--- src/rtl/psw_programmer.sv ---
// -----------------------------------------------------------------------------
// psw_programmer
//
// Enrollment FSM that writes a new 4-digit password for the password checker.
// The user asserts start_prog, strobes in four digits on the switches, then
// strobes the same four digits again to confirm. On a match the new digits are
// committed to psw_d1..psw_d4, which feed the checker's password inputs.
//
// Handshake: a digit is offered by placing it on input_psw and raising enable.
// It is taken exactly once, on the first clock where enable is high after
// having been low (strobe = enable & ~enable_q). There is no back-pressure.
// Strobes are ignored in IDLE and CHECK.
//
// Ports:
//   clk          divided system clock
//   rst          synchronous, active-high reset
//   start_prog   level; begins or restarts enrollment (wins over a strobe)
//   enable       digit strobe, rising-edge detected
//   input_psw    digit value from the switches
//   psw_d1..4    committed password digits
//   psw_status   00 idle, 01 last enrollment OK, 10 last enrollment error,
//                11 busy
//   digit_cnt    digits accepted in the current phase, 0..4
//   state_dbg    current FSM state (IDLE=0, ENTER=1, CONFIRM=2, CHECK=3)
//
// Optional feature (macro PSW_PROG_TIMEOUT_EN):
//   An idle counter aborts an enrollment that sees no strobe for TIMEOUT
//   cycles while in ENTER or CONFIRM. Without the macro no counter exists and
//   enrollment waits indefinitely.
// -----------------------------------------------------------------------------
module psw_programmer #(
  parameter logic [3:0] PW_D1     = 4'd7,
  parameter logic [3:0] PW_D2     = 4'd1,
  parameter logic [3:0] PW_D3     = 4'd1,
  parameter logic [3:0] PW_D4     = 4'd7,
  parameter logic [3:0] MAX_DIGIT = 4'd9,
  parameter int         TIMEOUT   = 1023
) (
  input  logic       clk,
  input  logic       rst,
  input  logic       start_prog,
  input  logic       enable,
  input  logic [3:0] input_psw,
  output logic [3:0] psw_d1,
  output logic [3:0] psw_d2,
  output logic [3:0] psw_d3,
  output logic [3:0] psw_d4,
  output logic [1:0] psw_status,
  output logic [2:0] digit_cnt,
  output logic [1:0] state_dbg
);

  typedef enum logic [1:0] {
    IDLE    = 2'd0,
    ENTER   = 2'd1,
    CONFIRM = 2'd2,
    CHECK   = 2'd3
  } state_t;

  localparam logic [1:0] ST_IDLE = 2'b00;
  localparam logic [1:0] ST_OK   = 2'b01;
  localparam logic [1:0] ST_ERR  = 2'b10;
  localparam logic [1:0] ST_BUSY = 2'b11;

  state_t     state_q, state_d;
  logic [2:0] cnt_q, cnt_d;
  logic [1:0] status_q, status_d;
  logic [3:0] d1_q, d2_q, d3_q, d4_q;
  logic [3:0] d1_d, d2_d, d3_d, d4_d;
  logic [3:0] temp_q [4];
  logic [3:0] temp_d [4];
  logic       mism_q, mism_d;
  logic       enable_q;

  logic       strobe;
  logic       digit_bad;
  logic [1:0] idx;
  logic       timeout_hit;

  assign strobe    = enable & ~enable_q;
  assign digit_bad = (input_psw > MAX_DIGIT);
  assign idx       = cnt_q[1:0];

`ifdef PSW_PROG_TIMEOUT_EN
  localparam int IW = $clog2(TIMEOUT + 1);
  logic [IW-1:0] idle_q, idle_d;

  // Counts cycles without a strobe while an enrollment is in progress.
  // Outside ENTER/CONFIRM it sits at zero, so entry to ENTER starts from 0.
  always_comb begin
    idle_d = '0;
    if (state_q == ENTER || state_q == CONFIRM) begin
      if (start_prog || strobe) idle_d = '0;
      else                      idle_d = idle_q + 1'b1;
    end
  end

  // Checked ahead of the strobe, so a strobe on the limit cycle still aborts.
  assign timeout_hit = (idle_q == IW'(TIMEOUT));

  always_ff @(posedge clk) begin
    if (rst) idle_q <= '0;
    else     idle_q <= idle_d;
  end
`else
  assign timeout_hit = 1'b0;
`endif

  always_comb begin
    state_d  = state_q;
    cnt_d    = cnt_q;
    status_d = status_q;
    mism_d   = mism_q;
    d1_d     = d1_q;
    d2_d     = d2_q;
    d3_d     = d3_q;
    d4_d     = d4_q;
    temp_d   = temp_q;

    case (state_q)
      IDLE: begin
        if (start_prog) begin
          state_d  = ENTER;
          cnt_d    = 3'd0;
          status_d = ST_BUSY;
          mism_d   = 1'b0;
        end
      end

      ENTER, CONFIRM: begin
        if (start_prog) begin
          // Restart; any same-cycle strobe is discarded.
          state_d  = ENTER;
          cnt_d    = 3'd0;
          status_d = ST_BUSY;
          mism_d   = 1'b0;
        end else if (timeout_hit || (strobe && digit_bad)) begin
          state_d  = IDLE;
          cnt_d    = 3'd0;
          status_d = ST_ERR;
        end else if (strobe) begin
          if (state_q == ENTER) begin
            temp_d[idx] = input_psw;
            if (cnt_q == 3'd3) begin
              state_d = CONFIRM;
              cnt_d   = 3'd0;
            end else begin
              cnt_d = cnt_q + 3'd1;
            end
          end else begin
            mism_d = mism_q | (input_psw != temp_q[idx]);
            cnt_d  = cnt_q + 3'd1;
            if (cnt_q == 3'd3) state_d = CHECK;
          end
        end
      end

      CHECK: begin
        if (start_prog) begin
          state_d  = ENTER;
          cnt_d    = 3'd0;
          status_d = ST_BUSY;
          mism_d   = 1'b0;
        end else begin
          state_d = IDLE;
          cnt_d   = 3'd0;
          if (mism_q) begin
            status_d = ST_ERR;
          end else begin
            status_d = ST_OK;
            d1_d     = temp_q[0];
            d2_d     = temp_q[1];
            d3_d     = temp_q[2];
            d4_d     = temp_q[3];
          end
        end
      end

      default: begin
        state_d = IDLE;
        cnt_d   = 3'd0;
      end
    endcase
  end

  always_ff @(posedge clk) begin
    if (rst) begin
      state_q  <= IDLE;
      cnt_q    <= 3'd0;
      status_q <= ST_IDLE;
      mism_q   <= 1'b0;
      d1_q     <= PW_D1;
      d2_q     <= PW_D2;
      d3_q     <= PW_D3;
      d4_q     <= PW_D4;
      for (int i = 0; i < 4; i++) temp_q[i] <= 4'd0;
      // Held at 1 so an enable kept high through reset is not a strobe.
      enable_q <= 1'b1;
    end else begin
      state_q  <= state_d;
      cnt_q    <= cnt_d;
      status_q <= status_d;
      mism_q   <= mism_d;
      d1_q     <= d1_d;
      d2_q     <= d2_d;
      d3_q     <= d3_d;
      d4_q     <= d4_d;
      for (int i = 0; i < 4; i++) temp_q[i] <= temp_d[i];
      enable_q <= enable;
    end
  end

  assign psw_d1     = d1_q;
  assign psw_d2     = d2_q;
  assign psw_d3     = d3_q;
  assign psw_d4     = d4_q;
  assign psw_status = status_q;
  assign digit_cnt  = cnt_q;
  assign state_dbg  = state_q;

endmodule
--- config.mk ---
export PLATFORM = asap7
export DESIGN_NAME = psw_programmer
export DESIGN_NICKNAME = d
export VERILOG_FILES = /design/src/rtl/psw_programmer.sv
export SDC_FILE = /design/constraint.sdc
export NUM_CORES = 1
export LEC_CHECK = 0
export BUFFER_PORTS_ARGS = -buffer_cell BUFx4_ASAP7_75t_R
export CAP_MARGIN = 20
export CORE_AREA = 1 1 10.7 10.9
export CORNER = WC
export CTS_BUF_LIST = BUFx8_ASAP7_75t_R BUFx16f_ASAP7_75t_R
export DETAILED_ROUTE_END_ITERATION = 10
export DIE_AREA = 0 0 11.7 11.9
export RECOVER_POWER = 25
export SLEW_MARGIN = 40
export SYNTH_ARGS = -nofsm -noshare
export SYNTH_HDL_FRONTEND = slang
export SYNTH_SLANG_ARGS = --single-unit
export TNS_END_PERCENT = 10
--- constraint.sdc ---
# times in ps, capacitances in fF
create_clock -name clk -period 373 [get_ports clk]
set_clock_uncertainty 20 [all_clocks]
set_input_delay 37.3 -clock clk [delete_from_list [all_inputs] [get_ports clk]]
set_output_delay 37.3 -clock clk [all_outputs]
set_load 5 [all_outputs]
--- asap7_excerpts/config.mk ---
# Some lines of asap7/config.mk
# The design's config.mk overrides what is set with ?=.
export DONT_USE_CELLS          = *x1p*_ASAP7* *xp*_ASAP7*
export DONT_USE_CELLS          += SDF* ICG*
export IO_PLACER_H             ?= M4
export IO_PLACER_V             ?= M5
export MIN_ROUTING_LAYER       ?= M2
export MIN_CLK_ROUTING_LAYER   ?= M4
export MAX_ROUTING_LAYER       ?= M7
--- asap7_excerpts/tech.lef ---
# Some lines of asap7/lef/asap7_tech_1x_201209.lef
LAYER M2
  TYPE ROUTING ;
  DIRECTION HORIZONTAL ;
  WIDTH 0.018 ;
  PITCH 0.045 0.036 ;
END M2
LAYER M3
  TYPE ROUTING ;
  DIRECTION VERTICAL ;
  PITCH 0.036 ;
  WIDTH 0.018 ;
END M3
LAYER M4
  TYPE ROUTING ;
  DIRECTION HORIZONTAL ;
  PITCH 0.048 ;
  WIDTH 0.024 ;
END M4
LAYER M5
  TYPE ROUTING ;
  DIRECTION VERTICAL ;
  PITCH 0.048 ;
  WIDTH 0.024 ;
END M5
LAYER M6
  TYPE ROUTING ;
  DIRECTION HORIZONTAL ;
  PITCH 0.064 ;
  WIDTH 0.032 ;
END M6
LAYER M7
  TYPE ROUTING ;
  DIRECTION VERTICAL ;
  PITCH 0.064 ;
  WIDTH 0.032 ;
  TYPE ROUTING ;
  DIRECTION VERTICAL ;
END M7
# Some lines of asap7/lef/asap7sc7p5t_28_R_1x_220121a.lef
SITE asap7sc7p5t
  CLASS CORE ;
  SIZE 0.054 BY 0.270 ;
END asap7sc7p5t
--- asap7_excerpts/setRC.tcl ---
# Some lines of asap7/setRC.tcl
# kohm/um and fF/um, for estimates until the routed wires are extracted.
set_layer_rc -layer M2 -resistance 4.62311E-02 -capacitance 1.84542E-01
set_layer_rc -layer M3 -resistance 3.63251E-02 -capacitance 1.53955E-01
set_layer_rc -layer M4 -resistance 2.03083E-02 -capacitance 1.89434E-01
set_layer_rc -layer M5 -resistance 1.93005E-02 -capacitance 1.71593E-01
set_layer_rc -layer M6 -resistance 1.18619E-02 -capacitance 1.76146E-01
set_layer_rc -layer M7 -resistance 1.25311E-02 -capacitance 1.47030E-01
set_wire_rc -signal -resistance 3.23151E-02 -capacitance 1.73323E-01
set_wire_rc -clock -resistance 5.13971E-02 -capacitance 1.44549E-01
--- asap7_excerpts/cells.lib ---
/* An excerpt, not the whole library; the values are those that the flow read. Cells: for some kinds
   of gate, the type with the most total area after synthesis of the first run. Some cells of the
   worst setup path after layout of the first run are included. Delay tables are given for some arcs
   of that path, cut to the rows and columns near its slews and loads. Of an arc's conditions, only
   those that set its delay on the path are kept. The other tables are samples, cut to their first
   index points. Units and nominal conditions, the same in each file, are given once. Other cells,
   attributes and tables are omitted. */
/* asap7/lib/NLDM/asap7sc7p5t_INVBUF_RVT_SS_nldm_220122.lib.gz */
library (asap7sc7p5t_INVBUF_RVT_SS_nldm_211120) {
  delay_model : table_lookup;
  capacitive_load_unit (1,ff);
  leakage_power_unit : "1pW";
  time_unit : "1ps";
  voltage_unit : "1V";
  nom_temperature : 100;
  nom_voltage : 0.63;
  operating_conditions (PVT_0P63V_100C) {
    process : 1;
    temperature : 100;
    voltage : 0.63;
  }
  cell (BUFx6f_ASAP7_75t_R) {
    area : 0.1458;
    leakage_power () {
      value : 5657.71;
    }
    pin (Y) {
      direction : output;
      function : "A";
    }
    pin (A) {
      direction : input;
      capacitance : 1.11924;
      rise_capacitance : 1.11924;
      fall_capacitance : 1.11802;
    }
  }
}
/* asap7/lib/NLDM/asap7sc7p5t_OA_RVT_SS_nldm_211120.lib.gz */
library (asap7sc7p5t_OA_RVT_SS_nldm_211120) {
  lu_table_template (delay_template_7x7_x1) {
    variable_1 : input_net_transition;
    variable_2 : total_output_net_capacitance;
  }
  cell (OA211x2_ASAP7_75t_R) {
    area : 0.11664;
    leakage_power () {
      value : 2244.72;
    }
    pin (Y) {
      direction : output;
      function : "(A1 * B * C) + (A2 * B * C)";
      timing () {
        related_pin : "B";
        timing_sense : positive_unate;
        timing_type : combinational;
        when : "(A1 * !A2 * C)";
        cell_rise (delay_template_7x7_x1) {
          index_1 ("20, 40");
          index_2 ("1.44, 2.88");
          values ( \
            "42.9015, 49.4173", \
            "48.0849, 54.5806" \
          );
        }
      }
    }
    pin (A1) {
      direction : input;
      capacitance : 0.452518;
      rise_capacitance : 0.450054;
      fall_capacitance : 0.452518;
    }
    pin (A2) {
      direction : input;
      capacitance : 0.481403;
      rise_capacitance : 0.481403;
      fall_capacitance : 0.480953;
    }
    pin (B) {
      direction : input;
      capacitance : 0.364942;
      rise_capacitance : 0.364942;
      fall_capacitance : 0.359935;
    }
    pin (C) {
      direction : input;
      capacitance : 0.375156;
      rise_capacitance : 0.375156;
      fall_capacitance : 0.368269;
    }
  }
}
/* asap7/lib/NLDM/asap7sc7p5t_SEQ_RVT_SS_nldm_220123.lib */
library (asap7sc7p5t_SEQ_RVT_SS_nldm_220123) {
  lu_table_template (delay_template_7x7) {
    variable_1 : input_net_transition;
    variable_2 : total_output_net_capacitance;
  }
  power_lut_template (passive_power_template_7x1) {
    variable_1 : input_transition_time;
  }
  cell (DFFHQNx1_ASAP7_75t_R) {
    area : 0.2916;
    leakage_power () {
      value : 3148.24;
    }
    pin (QN) {
      direction : output;
      function : "IQN";
      timing () {
        related_pin : "CLK";
        timing_sense : non_unate;
        timing_type : rising_edge;
        cell_rise (delay_template_7x7) {
          index_1 ("20, 40, 80");
          index_2 ("1.44, 2.88");
          values ( \
            "82.0118, 94.5251", \
            "88.81, 101.323", \
            "99.1698, 111.686" \
          );
        }
      }
    }
    pin (CLK) {
      direction : input;
      capacitance : 0.446638;
      rise_capacitance : 0.446567;
      fall_capacitance : 0.446638;
      internal_power () {
        when : "(!D * !QN)";
        fall_power (passive_power_template_7x1) {
          index_1 ("5, 10, 20");
          values ( \
            "0.451302, 0.449199, 0.445102" \
          );
        }
      }
    }
    pin (D) {
      direction : input;
      capacitance : 0.524726;
      rise_capacitance : 0.524726;
      fall_capacitance : 0.518657;
    }
    ff (IQN,IQNN) {
      clocked_on : "CLK";
      next_state : "!D";
    }
  }
}
/* asap7/lib/NLDM/asap7sc7p5t_SIMPLE_RVT_SS_nldm_211120.lib.gz */
library (asap7sc7p5t_SIMPLE_RVT_SS_nldm_211120) {
  lu_table_template (delay_template_7x7_x1) {
    variable_1 : input_net_transition;
    variable_2 : total_output_net_capacitance;
  }
  power_lut_template (power_template_7x7_x1) {
    variable_1 : input_transition_time;
    variable_2 : total_output_net_capacitance;
  }
  cell (NAND2x1_ASAP7_75t_R) {
    area : 0.08748;
    leakage_power () {
      value : 1019.9;
    }
    pin (Y) {
      direction : output;
      function : "(!A) + (!B)";
      timing () {
        related_pin : "A";
        timing_sense : negative_unate;
        timing_type : combinational;
        cell_fall (delay_template_7x7_x1) {
          index_1 ("20, 40");
          index_2 ("1.44, 2.88");
          values ( \
            "18.1063, 24.5065", \
            "22.4295, 29.7093" \
          );
        }
      }
      timing () {
        related_pin : "B";
        timing_sense : negative_unate;
        timing_type : combinational;
        cell_rise (delay_template_7x7_x1) {
          index_1 ("40, 80, 160");
          index_2 ("0.72, 1.44");
          values ( \
            "23.1055, 29.3877", \
            "30.7731, 39.3122", \
            "41.2719, 53.0757" \
          );
        }
      }
      internal_power () {
        related_pin : "B";
        rise_power (power_template_7x7_x1) {
          index_1 ("5, 10, 20");
          index_2 ("0.72, 1.44");
          values ( \
            "0.154834, 0.159677", \
            "0.148475, 0.154539", \
            "0.143537, 0.146808" \
          );
        }
      }
    }
    pin (A) {
      direction : input;
      capacitance : 0.924899;
      rise_capacitance : 0.924899;
      fall_capacitance : 0.89242;
    }
    pin (B) {
      direction : input;
      capacitance : 0.924444;
      rise_capacitance : 0.924352;
      fall_capacitance : 0.924444;
    }
  }
  cell (OR5x1_ASAP7_75t_R) {
    area : 0.11664;
    pin (Y) {
      direction : output;
      function : "(A) + (B) + (C) + (D) + (E)";
      timing () {
        related_pin : "E";
        timing_sense : positive_unate;
        timing_type : combinational;
        cell_fall (delay_template_7x7_x1) {
          index_1 ("10, 20, 40");
          index_2 ("0.72, 1.44, 2.88, 5.76");
          values ( \
            "71.802, 78.8959, 90.0949, 108.141", \
            "73.7134, 80.7947, 91.9709, 110.042", \
            "76.7967, 83.8743, 95.0801, 113.129" \
          );
        }
      }
    }
    pin (A) {
      direction : input;
      capacitance : 0.483058;
      rise_capacitance : 0.483058;
      fall_capacitance : 0.480976;
    }
    pin (B) {
      direction : input;
      capacitance : 0.434739;
      rise_capacitance : 0.428503;
      fall_capacitance : 0.434739;
    }
    pin (C) {
      direction : input;
      capacitance : 0.433194;
      rise_capacitance : 0.425076;
      fall_capacitance : 0.433194;
    }
    pin (D) {
      direction : input;
      capacitance : 0.434474;
      rise_capacitance : 0.424912;
      fall_capacitance : 0.434474;
    }
    pin (E) {
      direction : input;
      capacitance : 0.47167;
      rise_capacitance : 0.461119;
      fall_capacitance : 0.47167;
    }
  }
}
; ---- Use of the excerpt's cells after synthesis of the first run
[synth_cells_by_type]
columns = lib_cell, n, area_um2
row1 = DFFHQNx1, 41, 11.956
row2 = NAND2x1, 48, 4.199
row3 = OA211x2, 29, 3.383
row4 = BUFx6f, 21, 3.062
row5 = OR5x1, 2, 0.233
row6 = other types (25), 108, 9.200
row7 = total, 249, 32.032

; ---- Worst setup path after layout of the first run, arc by arc
; With extracted wires. A load is pins plus wire; the timer also models wire resistance, so a delay can differ from the table's value at that load.
[layout_path_start]
path_kind = reg2reg
launch_clk_at_ps = 67.3
[layout_arcs]
columns = lib_cell, pins, edges, input_wire_delay_ps, input_slew_ps, load_cap_fF, arc_delay_ps, t_out_ps
row1 = DFFHQNx1, CLK->QN, rise->rise, 0.0, 22.7, 1.52, 83.6, 150.8
row2 = NAND2x1, A->Y, rise->fall, 0.1, 39.9, 2.78, 28.9, 179.9
row3 = OR5x1, E->Y, fall->fall, 0.5, 33.8, 2.66, 92.3, 272.6
row4 = OR3x2, A->Y, fall->fall, 0.2, 47.5, 7.06, 81.3, 354.1
row5 = NAND2x1, B->Y, fall->rise, 1.0, 53.4, 0.45, 23.1, 378.1
row6 = OA211x2, B->Y, rise->rise, 0.0, 28.9, 0.57, 41.3, 419.4
[layout_capture]
arrival_time_ps = 419.4
t_required_ps = 403.0
path_slack_ps = -16.4

==> results of run 1 <==
[placed cells by master, fill, tap and decap left out, types with 2 or more instances in the layout]
| master | instances |
|---|---|
| NAND2x1 | 48 |
| DFFHQNx1 | 41 |
| BUFx4 | 30 |
| OA211x2 | 29 |
| INVx1 | 27 |
| BUFx2 | 26 |
| AO21x1 | 14 |
| BUFx8 | 7 |
| OAI21x1 | 5 |
| AND2x2 | 5 |
| XNOR2x2 | 5 |
| BUFx3 | 5 |
| OR3x2 | 4 |
| AOI21x1 | 3 |
| AND3x1 | 3 |
| AND4x1 | 3 |
| OR2x2 | 3 |
| BUFx6f | 3 |
| INVx2 | 2 |
| INVx3 | 2 |
| OA21x2 | 2 |
| OR5x1 | 2 |
| AOI211x1 | 2 |
[final timing paths]
check | from | to | slack [ps] | cells past startpoint
setup / recovery | enable_q$_SDFF_PP1_ | temp_q[2]$_SDFFE_PP0P_ | -16 | 5
hold / removal | rst | psw_status[0]$_SDFFE_PP0P_ | 14 | 3
setup reg to reg | enable_q$_SDFF_PP1_ | temp_q[2]$_SDFFE_PP0P_ | -16 | 5
hold reg to reg | psw_status[0]$_SDFFE_PP0P_ | psw_status[0]$_SDFFE_PP0P_ | 66 | 1
[flip-flops by register name, indices dropped and copies added, names as in the netlist]
register and cells:
temp_q 16, psw_d1 4, psw_d3 4, psw_status 2
digit_cnt 3, enable_q 1, psw_d2 4, psw_d4 4
state_dbg 2, mism_q 1
[metal layers]
layer  wire (um)  part of all wire (%)  GRT usage [%]  vias to the layer above
M1             -                     -              -                      850
M2           234                    42           11.8                     1098
M3           259                    47           10.0                       78
M4            35                   6.3           1.59                       23
M5            24                   4.3           2.13                        0
M6             0                     0              0                        0
M7             0                     0              0                        -
[what timing repair did]
action                                 CTS  global route
endpoints found under the hold margin    2             0
setup endpoints to repair               19            32
hold buffers                             1             0
pin swaps                                4             1
cloned                                   0             0
resized for setup                        5             3
[report_power, final]
part           switching (W)  internal [W]
Combinational     0.00000973    0.00000872
Clock              0.0000342     0.0000502
Sequential        0.00000106      0.000104
Total              0.0000450      0.000163
[kinds of logic after synthesis]
kind of cell	Yosys count
AOI/OAI and AO/OA	56
xor gates and xnor gates	5
adders and majority gates	1
buffers and inverters	72
DFF	41
and+or+nand+nor	74
[metrics by stage]
stage               instance area, um2  setup slack (ps)  TNS (ps)  hold slack, ps
CTS                               36.8             -14.0      -199            14.5
detailed placement                35.2             -33.0      -502            66.2
floorplan                         32.1             -36.3      -723            32.1
finish                            36.8             -16.4      -224            14.3
global placement                  35.2             -31.6      -439            66.7
global route                      36.8             -28.1      -429            17.6
[critical path, cell delays in order (launching register included)]
cell,delay (ps)
DFFHQNx1,84
NAND2x1,29
OR5x1,92
OR3x2,81
NAND2x1,23
OA211x2,41
[cell type report]
| type | instances | share of cell area [%] |
|---|---|---|
| clock inverter | 1 | 0.158 |
| clock buffer | 7 | 3.33 |
| inverter | 31 | 4.08 |
| sequential | 41 | 32.5 |
| multi-input combinational | 136 | 38.4 |
| tap | 72 | 5.71 |
| timing repair buffer | 64 | 15.8 |
==> results.md, run 1 <==
* Io pins at 31
* Drt pass-1 iters at 3
* Mapped Area at 32.0 um2
* # clock sinks at 41
* Row count at 36
* CTS root buffer: BUFx8
* Area Overhead vs Synth at 14.9%
* Leading area contributor after synthesis: DFFHQNx1
* Setup crit end kind: register
* First-pass GRT wire length at 914 um
* Max-slew violations at 0
* Cts bufs inserted at 5
* CTS tree: built
* Clk buf depth at 2
* Slew @ Worst Pin at 90.4 ps
* Top_reg_cell synth: DFFHQNx1
* Htree depth at 2
* Nets at 287
* Remaining DRCs at 0
* Total chip power at 0.000208 W
* PwrDens at 5660 nW/um2
* Pin count of the biggest net entering global routing at 26
* Critical path arrival at 419 ps
* Die area at 139 um2
* Synth warn at 1
* GRT overflow at 0
* Maxcap violations at 0
* Fin worst setup slack at -16.4 ps
* Fillers at 502
* FFs w/ async S/R, synth at 0%
* Fin util at 39.2%
* Leakage power at 539 nW
* Routability cong. at 0.520
* CORE AREA at 94.0 um2
* Status: finished with violations
* Violated checks: negative setup slack
* Worst-Skew Late Latency at 68 ps
* Sequential-to-total area share from yosys stat at 37.3%
* Layout Cells excl Fill at 352
* Crit-path max FO at 8
* Syn nets at 257
* Post-Route WL at 554 um
* Area share of and/or/nand/nor cells after synthesis at 21.1%
* Fmax at 2.57 GHz
* Initial Utilization at 34.1%
* Total number of vias at 2049
* Die H at 11.9 um
* Post-synthesis register bit count at 41
* Yosys top cell area share at 37.3%
* HPWL Detailed at 412 um
* FF/Latch Area at 12.0 um2
* Worst ir drop on vdd at 1.54 mV
* Placed Cells at 343
* WL/cell at 1.57 um
* Footprint of the multi-input gates at 14.1 um2
* Req. time, crit path at 403 ps
* Finish-stage setup viols at 17
* Violation count after the first detailed-routing iteration at 30
* Syn Area/Cell at 0.129 um2
* Number of global-route vias before repair at 1921
* Compound-Gate Fraction of Synth Area at 19.5%
* Die width at 11.7 um
* Clk pin slew, worst setup/hold paths at 23 ps
* Post-synthesis cell type count at 30
* Worst hold path type: input pin to register
* Post-CTS setup buffer count at 0
* Largest family of logic cells by synthesized area: simple AND/OR/NAND/NOR gates
* Final Cycle Share at 104%
* Post-synthesis adder-cell area fraction at 0.410%
* Synth top area cells: DFFHQNx1 37%, NAND2x1 13%, OA211x2 11%
* Post-synth top cells: 48 x NAND2x1, 41 x DFFHQNx1, 29 x OA211x2
* RSZ-0062 raised after global routing: true
* Max_slew headroom at 71.7%
* Critical path class: register to register
* XOR/XNOR share of the synthesized area at 2.50%
* Most frequent cell after synthesis: NAND2x1
* Ant. Diodes at 0
* Final min period at 389 ps
* CP Launch Type: register
* Routed Antenna Nets at 0
* Average vias per placed instance at 5.82
* IO Port Bufs at 30
* GRT Overall Usage at 5.22%
* Share of cells above drive strength 1 at 45.0%
* Synth Instances at 249
* Number of hold violations in the final report at 0
Power figures use the tool's default switching activity.
==> inputs of run 2 (changes only) <==
Settings changed: ABC_AREA set to 1, CORE_AREA 1 1 10.7 10.9 to 1 1 10.9 11.1, DIE_AREA 0 0 11.7 11.9 to 0 0 11.9 12.1, PLACE_DENSITY set to 0.54.
==> results.md, run 2 <==
* Commonest cells after routing, fill and taps aside: 54 x INVx1, 41 x DFFHQNx1, 30 x BUFx4
* GRT overflow at 0 (unchanged)
* RSZ-0062 raised after global routing: true
* Post-synthesis register bit count at 41 (unchanged)
* Wl on M2 at 297 um (+27%)
* Yosys top cell area share at 35.9% (-1.5 points)
* Hold path cells at 4 (+1)
* Die width at 11.9 um (+1.7%)
* Reg-to-reg startpoint: state_dbg[0]$_SDFFE_PP0P_
* Leading area contributor after synthesis: DFFHQNx1
* IO Port Bufs at 30 (unchanged)
* Violation count after the first detailed-routing iteration at 25 (-17%)
* CORE AREA at 98.2 um2 (+4.5%)
* Number of flip-flops in the largest register at 16 (unchanged)
* Routed Antenna Nets at 0 (unchanged)
* Number of global-route vias before repair at 2352 (+22%)
* Die H at 12.1 um (+1.7%)
* Remaining DRCs at 0 (unchanged)
* Reg2reg end: psw_status[1]$_SDFFE_PP0P_
* Most frequent cell after synthesis: INVx1
* Row count at 37 (+2.8%)
* Clk pin slew, worst setup/hold paths at 23 ps (about the same)
* FFs w/ async S/R, synth at 0% (unchanged)
* Final min period at 376 ps (-13.3 ps)
* Max-slew violations at 0 (unchanged)
* Synth warn at 1 (unchanged)
* Worst hold path type: input pin to register
* Fillers at 532 (+6.0%)
* WL/cell at 1.62 um (+3.1%)
* CTS tree: built
* Hold Crit Endpoint: mism_q$_SDFFE_PP0P_
* Min-delay src: start_prog
* Average vias per placed instance at 5.90 (+1.3%)
* Commonest non-fill, non-tap cell in the layout: INVx1
* Slew @ Worst Pin at 159 ps (+68.9 ps)
* # clock sinks at 41 (unchanged)
* Maxcap violations at 0 (unchanged)
* Max_slew headroom at 50.2% (-22 points)
* Fmax at 2.66 GHz (+3.5%)
* Area Overhead vs Synth at 24.1%
* Io pins at 31 (unchanged)
* Ant. Diodes at 0 (unchanged)
* Status: finished with violations
* Req. time, crit path at 414 ps (+11 ps)
* Final Cycle Share at 101% (-3.6 points)
* Fin util at 42.1% (+2.9 points)
* HPWL Detailed at 514 um (+25%)
* Share of cells above drive strength 1 at 31.3% (-14 points)
* Total number of vias at 2435 (+19%)
* Worst-case register-to-register setup slack at -3 ps (+13 ps)
* R2r worst-path depth at 6 (+1)
* Nets at 347 (+21%)
* Initial Utilization at 33.9% (-0.15 points)
* Synth Instances at 290 (+16%)
* Drt pass-1 iters at 4 (+1)
* Die area at 144 um2 (+3.4%)
* Number of hold violations in the final report at 0 (unchanged)
* Finish-stage setup viols at 1 (-16)
* Htree depth at 2 (unchanged)
* Syn Area/Cell at 0.115 um2 (-11%)
* CTS root buffer: BUFx8
* Setup crit end kind: register
* CP Launch Type: register
* Post-synthesis cell type count at 23 (-23%)
* Sequential-to-total area share from yosys stat at 35.9% (-1.5 points)
* Violated checks: negative setup slack
* Critical path class: register to register
* PwrDens at 5980 nW/um2 (+5.6%)
* Worst ir drop on vdd at 1.90 mV (+24%)
* M3 WL at 315 um (+22%)
* Post-synth top cells: 56 x INVx1, 41 x DFFHQNx1, 28 x AO21x1
* Pin count of the biggest net entering global routing at 24 (-7.7%)
* Final hold slack at 20.5 ps (+6.19 ps)
* Fin worst setup slack at -3.15 ps (+13.3 ps)
* Cts bufs inserted at 5 (unchanged)
* Top reg by flops: temp_q
* Routability cong. at 0.546 (+4.9%)
* Critical path arrival at 417 ps (-2 ps)
* Post-Route WL at 670 um (+21%)
* Top_reg_cell synth: DFFHQNx1
* Worst-Skew Late Latency at 68 ps (about the same)
* Synth top area cells: DFFHQNx1 36%, AOI21x1 9.1%, OA21x2 8.0%
* First-pass GRT wire length at 1.08 mm (+18%)
* Mapped Area at 33.3 um2 (+4.1%)
* Leakage power at 582 nW (+8.0%)
* Clk buf depth at 2 (unchanged)
* GRT Overall Usage at 5.86% (+0.65 points)
* Syn nets at 298 (+16%)
* DR WL M4 at 35 um (unchanged)
* Crit-path max FO at 3 (-5)
## run 2: metal layers
metal / part of all wire [%] / vias to the layer above / global-route usage, %
M7: 0 / - / 0
M6: 0 / 0 / 0
M5: 3.3 / 0 / 1.96
M4: 5.2 / 25 / 1.34
M3: 47 / 93 / 11.2
M2: 44 / 1298 / 14.2
M1: - / 1019 / -
## run 2: how the worst max path moves through the flow
stage | startpoint | cells after the start | end | slack [ps]
2_1_floorplan | state_dbg[0]$_SDFFE_PP0P_ | 6 | temp_q[0]$_SDFFE_PP0P_ | -29
3_3_place_gp | state_dbg[0]$_SDFFE_PP0P_ | 6 | digit_cnt[1]$_SDFFE_PP0P_ | -6
3_5_place_dp | state_dbg[0]$_SDFFE_PP0P_ | 6 | digit_cnt[1]$_SDFFE_PP0P_ | -9
4_1_cts | state_dbg[0]$_SDFFE_PP0P_ | 6 | temp_q[9]$_SDFFE_PP0P_ | 0.5
5_1_grt | state_dbg[0]$_SDFFE_PP0P_ | 6 | psw_status[1]$_SDFFE_PP0P_ | -11
6_report | state_dbg[0]$_SDFFE_PP0P_ | 6 | psw_status[1]$_SDFFE_PP0P_ | -3
## run 2: area by class of cell
type | count | area [um2] | area share, %
multi-input cells | 174 | 17.4 | 42.0
flip-flops and latches | 41 | 12.0 | 28.9
repair buffers | 57 | 5.67 | 13.7
inverters | 60 | 2.81 | 6.81
well taps | 74 | 2.16 | 5.22
clock buffers | 7 | 1.37 | 3.31
## run 2: cells by family after synthesis
family | synth area share (%)
flip-flops | 35.9
AND/OR/NAND/NOR | 20.6
buffers and inverters | 12.0
XOR/XNOR | 0.481
AO/OA/AOI/OAI | 31.1
## run 2: critical path: stages (launching register included)
cell	delay, ps
DFFHQNx1	106
BUFx3	44
AO21x1	33
AND3x2	49
NOR2x1	32
BUFx2	39
OA211x2	47
## run 2: per-stage QoR
stage	power, W	worst slack, ps	setup TNS [ps]	instance area [um2]	cells
floorplan	0.000144	-28.5	-388	33.3	290
global placement	0.000158	-6.32	-16.7	39.6	403
detailed placement	0.000158	-8.54	-25.5	39.6	403
CTS	0.000248	0.525	0	41.1	412
global route	0.000254	-11.0	-102	41.3	413
finish	0.000247	-3.15	-3.15	41.3	413
## run 2: timing repair
item | CTS | global route
endpoints found under the hold margin | 1 | 0
hold buffers | 1 | 0
setup buffers | 1 | 1
gates resized for setup | 2 | 7
setup endpoints to repair | 4 | 31
pin swaps | 1 | 2
## run 2: report_power, final
| part | total, W | internal, W | switching [W] |
|---|---|---|---|
| clock network | 0.0000916 | 0.0000569 | 0.0000347 |
| logic | 0.0000461 | 0.0000200 | 0.0000257 |
| registers | 0.000109 | 0.000107 | 0.00000215 |
==> inputs of run 3 (changes only) <==
Settings changed: PLACE_DENSITY 0.54 to 0.52.
Clock period 373 ps to 350 ps, I/O delays scaled along.
==> results.md, run 3 (synthesis results as in run 2) <==
* Worst hold path type: input pin to register
* Net Switching at 0.0000686 W (+9.7%)
* Post-Route WL at 693 um (+3.4%)
* Critical path class: register to register
* Min-delay src: enable
* Crit path capture: temp_q[8]$_SDFFE_PP0P_
* Violated checks: negative setup slack
* PwrDens at 6130 nW/um2 (+2.5%)
* Finish-stage setup viols at 25 (+24)
* Number of flip-flops in the largest register at 16 (unchanged)
* CTS root buffer: BUFx8
* DR WL M4 at 46 um (+31%)
* First-pass GRT wire length at 1.12 mm (+3.2%)
* Routability cong. at 0.533 (-2.3%)
* Setup crit end kind: register
* Violation count after the first detailed-routing iteration at 44 (+76%)
* Io pins at 31 (unchanged)
* Final hold slack at 21.6 ps (+1.11 ps)
* Reg2reg end: temp_q[8]$_SDFFE_PP0P_
* Crit-path max FO at 14 (+11)
* Req. time, crit path at 375 ps (-39 ps)
* Dpl ws at -35.4 ps (-26.8 ps)
* Critical path arrival at 401 ps (-16 ps)
* Clk buf depth at 2 (unchanged)
* HPWL Detailed at 532 um (+3.6%)
* Total chip power at 0.000262 W (+5.9%)
* Reg-to-reg startpoint: state_dbg[0]$_SDFFE_PP0P_
* Remaining DRCs at 0 (unchanged)
* Drt pass-1 iters at 2 (-2)
* Number of global-route vias before repair at 2382 (+1.3%)
* Fin worst setup slack at -25.9 ps (-22.8 ps)
* Commonest cells after routing, fill and taps aside: 54 x INVx1, 41 x DFFHQNx1, 28 x AO21x1, 28 x BUFx4
* WL/cell at 1.63 um (+0.28%)
* Initial Utilization at 33.9% (unchanged)
* Worst-case register-to-register setup slack at -26 ps (-23 ps)
* Max-slew violations at 0 (unchanged)
* Fraction of power spent switching nets at 26.2% (+0.90 points)
* Die width at 11.9 um (unchanged)
* Share of cells above drive strength 1 at 35.5% (+4.2 points)
* CTS tree: built
* Die H at 12.1 um (unchanged)
* Final min period at 376 ps (-0.242 ps)
* Status: finished with violations
* R2r worst-path depth at 6 (unchanged)
* Max_slew headroom at 49.0% (-1.2 points)
* Max layer used: M5
* Fin util at 43.5% (+1.4 points)
* Htree depth at 2 (unchanged)
* Fmax at 2.66 GHz (about the same)
* Slew @ Worst Pin at 163 ps (+3.86 ps)
* Clock power share at 34.8% (-2.3 points)
* CP Launch Type: register
* Total number of vias at 2491 (+2.3%)
* Top reg by flops: temp_q
* Row count at 37 (unchanged)
* # clock sinks at 41 (unchanged)
* RSZ-0062 raised after global routing: true
* Final Cycle Share at 107% (+6.6 points)
* Int Power at 0.000192 W (+4.6%)
* Nets at 359 (+3.5%)
* CORE AREA at 98.2 um2 (unchanged)
* Commonest non-fill, non-tap cell in the layout: INVx1
* GRT overflow at 0 (unchanged)
* Combinational group share of total power at 20.6% (+1.9 points)
* Maxcap violations at 0 (unchanged)
* Average vias per placed instance at 5.85 (-0.82%)
* Area Overhead vs Synth at 28.1%
* Seq pwr share at 44.6% (+0.3 points)
* Die area at 144 um2 (unchanged)
* Worst-Skew Late Latency at 68 ps (about the same)
* M3 WL at 322 um (+2.2%)
* Number of hold violations in the final report at 0 (unchanged)
* Cts bufs inserted at 5 (unchanged)
* Leakage power at 614 nW (+5.6%)
* Worst ir drop on vdd at 1.91 mV (+0.14%)
* Wl on M2 at 303 um (+2.0%)
* Clk pin slew, worst setup/hold paths at 24 ps (about the same)
* Pin count of the biggest net entering global routing at 24 (unchanged)
* CP startpoint: state_dbg[0]$_SDFFE_PP0P_
* Ant. Diodes at 0 (unchanged)
* IO Port Bufs at 30 (unchanged)
* GRT Overall Usage at 6.07% (+0.20 points)
* Routed Antenna Nets at 0 (unchanged)
[run 3: cell types whose count changed in the layout (fill, tap and decap cells not counted), sizes merged]
cell	delta
BUF	+12
INV	+1
[run 3: through the flow]
| stage | instances | cell area [um2] | setup TNS [ps] |
|---|---|---|---|
| final | 426 | 42.7 | -464 |
| after global routing | 426 | 42.7 | -815 |
| after CTS | 424 | 42.1 | -460 |
| after detailed placement | 414 | 40.5 | -688 |
| after global placement | 414 | 40.5 | -667 |
| after floorplan | 290 | 33.3 | -1124 |
[run 3: worst min path at each step]
stage	to	slack, ps	depth (start not counted)
after global routing	enable_q$_SDFF_PP1_	20	3
after floorplan	enable_q$_SDFF_PP1_	31	1
after global placement	psw_d4[2]$_SDFFE_PP1P_	66	1
after detailed placement	mism_q$_SDFFE_PP0P_	64	1
after CTS	enable_q$_SDFF_PP1_	21	3
final	enable_q$_SDFF_PP1_	22	3
[run 3: area by class of cell]
cell class,instances,area (um2)
timing repair buffer,69,6.85
clock buffer,7,1.22
inverter,60,2.81
multi-input combinational,174,17.6
clock inverter,1,0.0583
sequential,41,12.0
tap,74,2.16
fill,544,55.5
[run 3: layer usage]
layer | up-vias | global-route usage (%)
M4 | 24 | 1.54
M3 | 88 | 11.7
M1 | 1044 | -
M5 | 0 | 1.79
M6 | 0 | 0
M2 | 1335 | 14.6
M7 | - | 0
[run 3: power by group through the flow]
| stage | combinational, W | clock (W) | sequential, W |
|---|---|---|---|
| 2_1_floorplan | 0.0000334 | 0 | 0.000120 |
| 3_3_place_gp | 0.0000507 | 0 | 0.000121 |
| 3_5_place_dp | 0.0000506 | 0 | 0.000121 |
| 4_1_cts | 0.0000519 | 0.0000917 | 0.000117 |
| 5_1_grt | 0.0000562 | 0.0000958 | 0.000117 |
| 6_report | 0.0000538 | 0.0000911 | 0.000117 |
[run 3: repair_timing]
| action | 4_1_cts | 5_1_grt |
|---|---|---|
| gates resized for setup | 10 | 10 |
| hold buffers | 1 | 0 |
| endpoints found under the setup margin | 38 | 35 |
| pin swaps | 3 | 17 |
| hold endpoints to repair | 1 | 0 |
| setup buffers | 1 | 2 |
[run 3: critical path, cell delays in order, from the launching register on]
cell and delay, ps:
DFFHQNx1 107, INVx5 23, NAND2x2 15, OR4x2 76
BUFx6f 40, OR3x1 50, AOI21x1 18
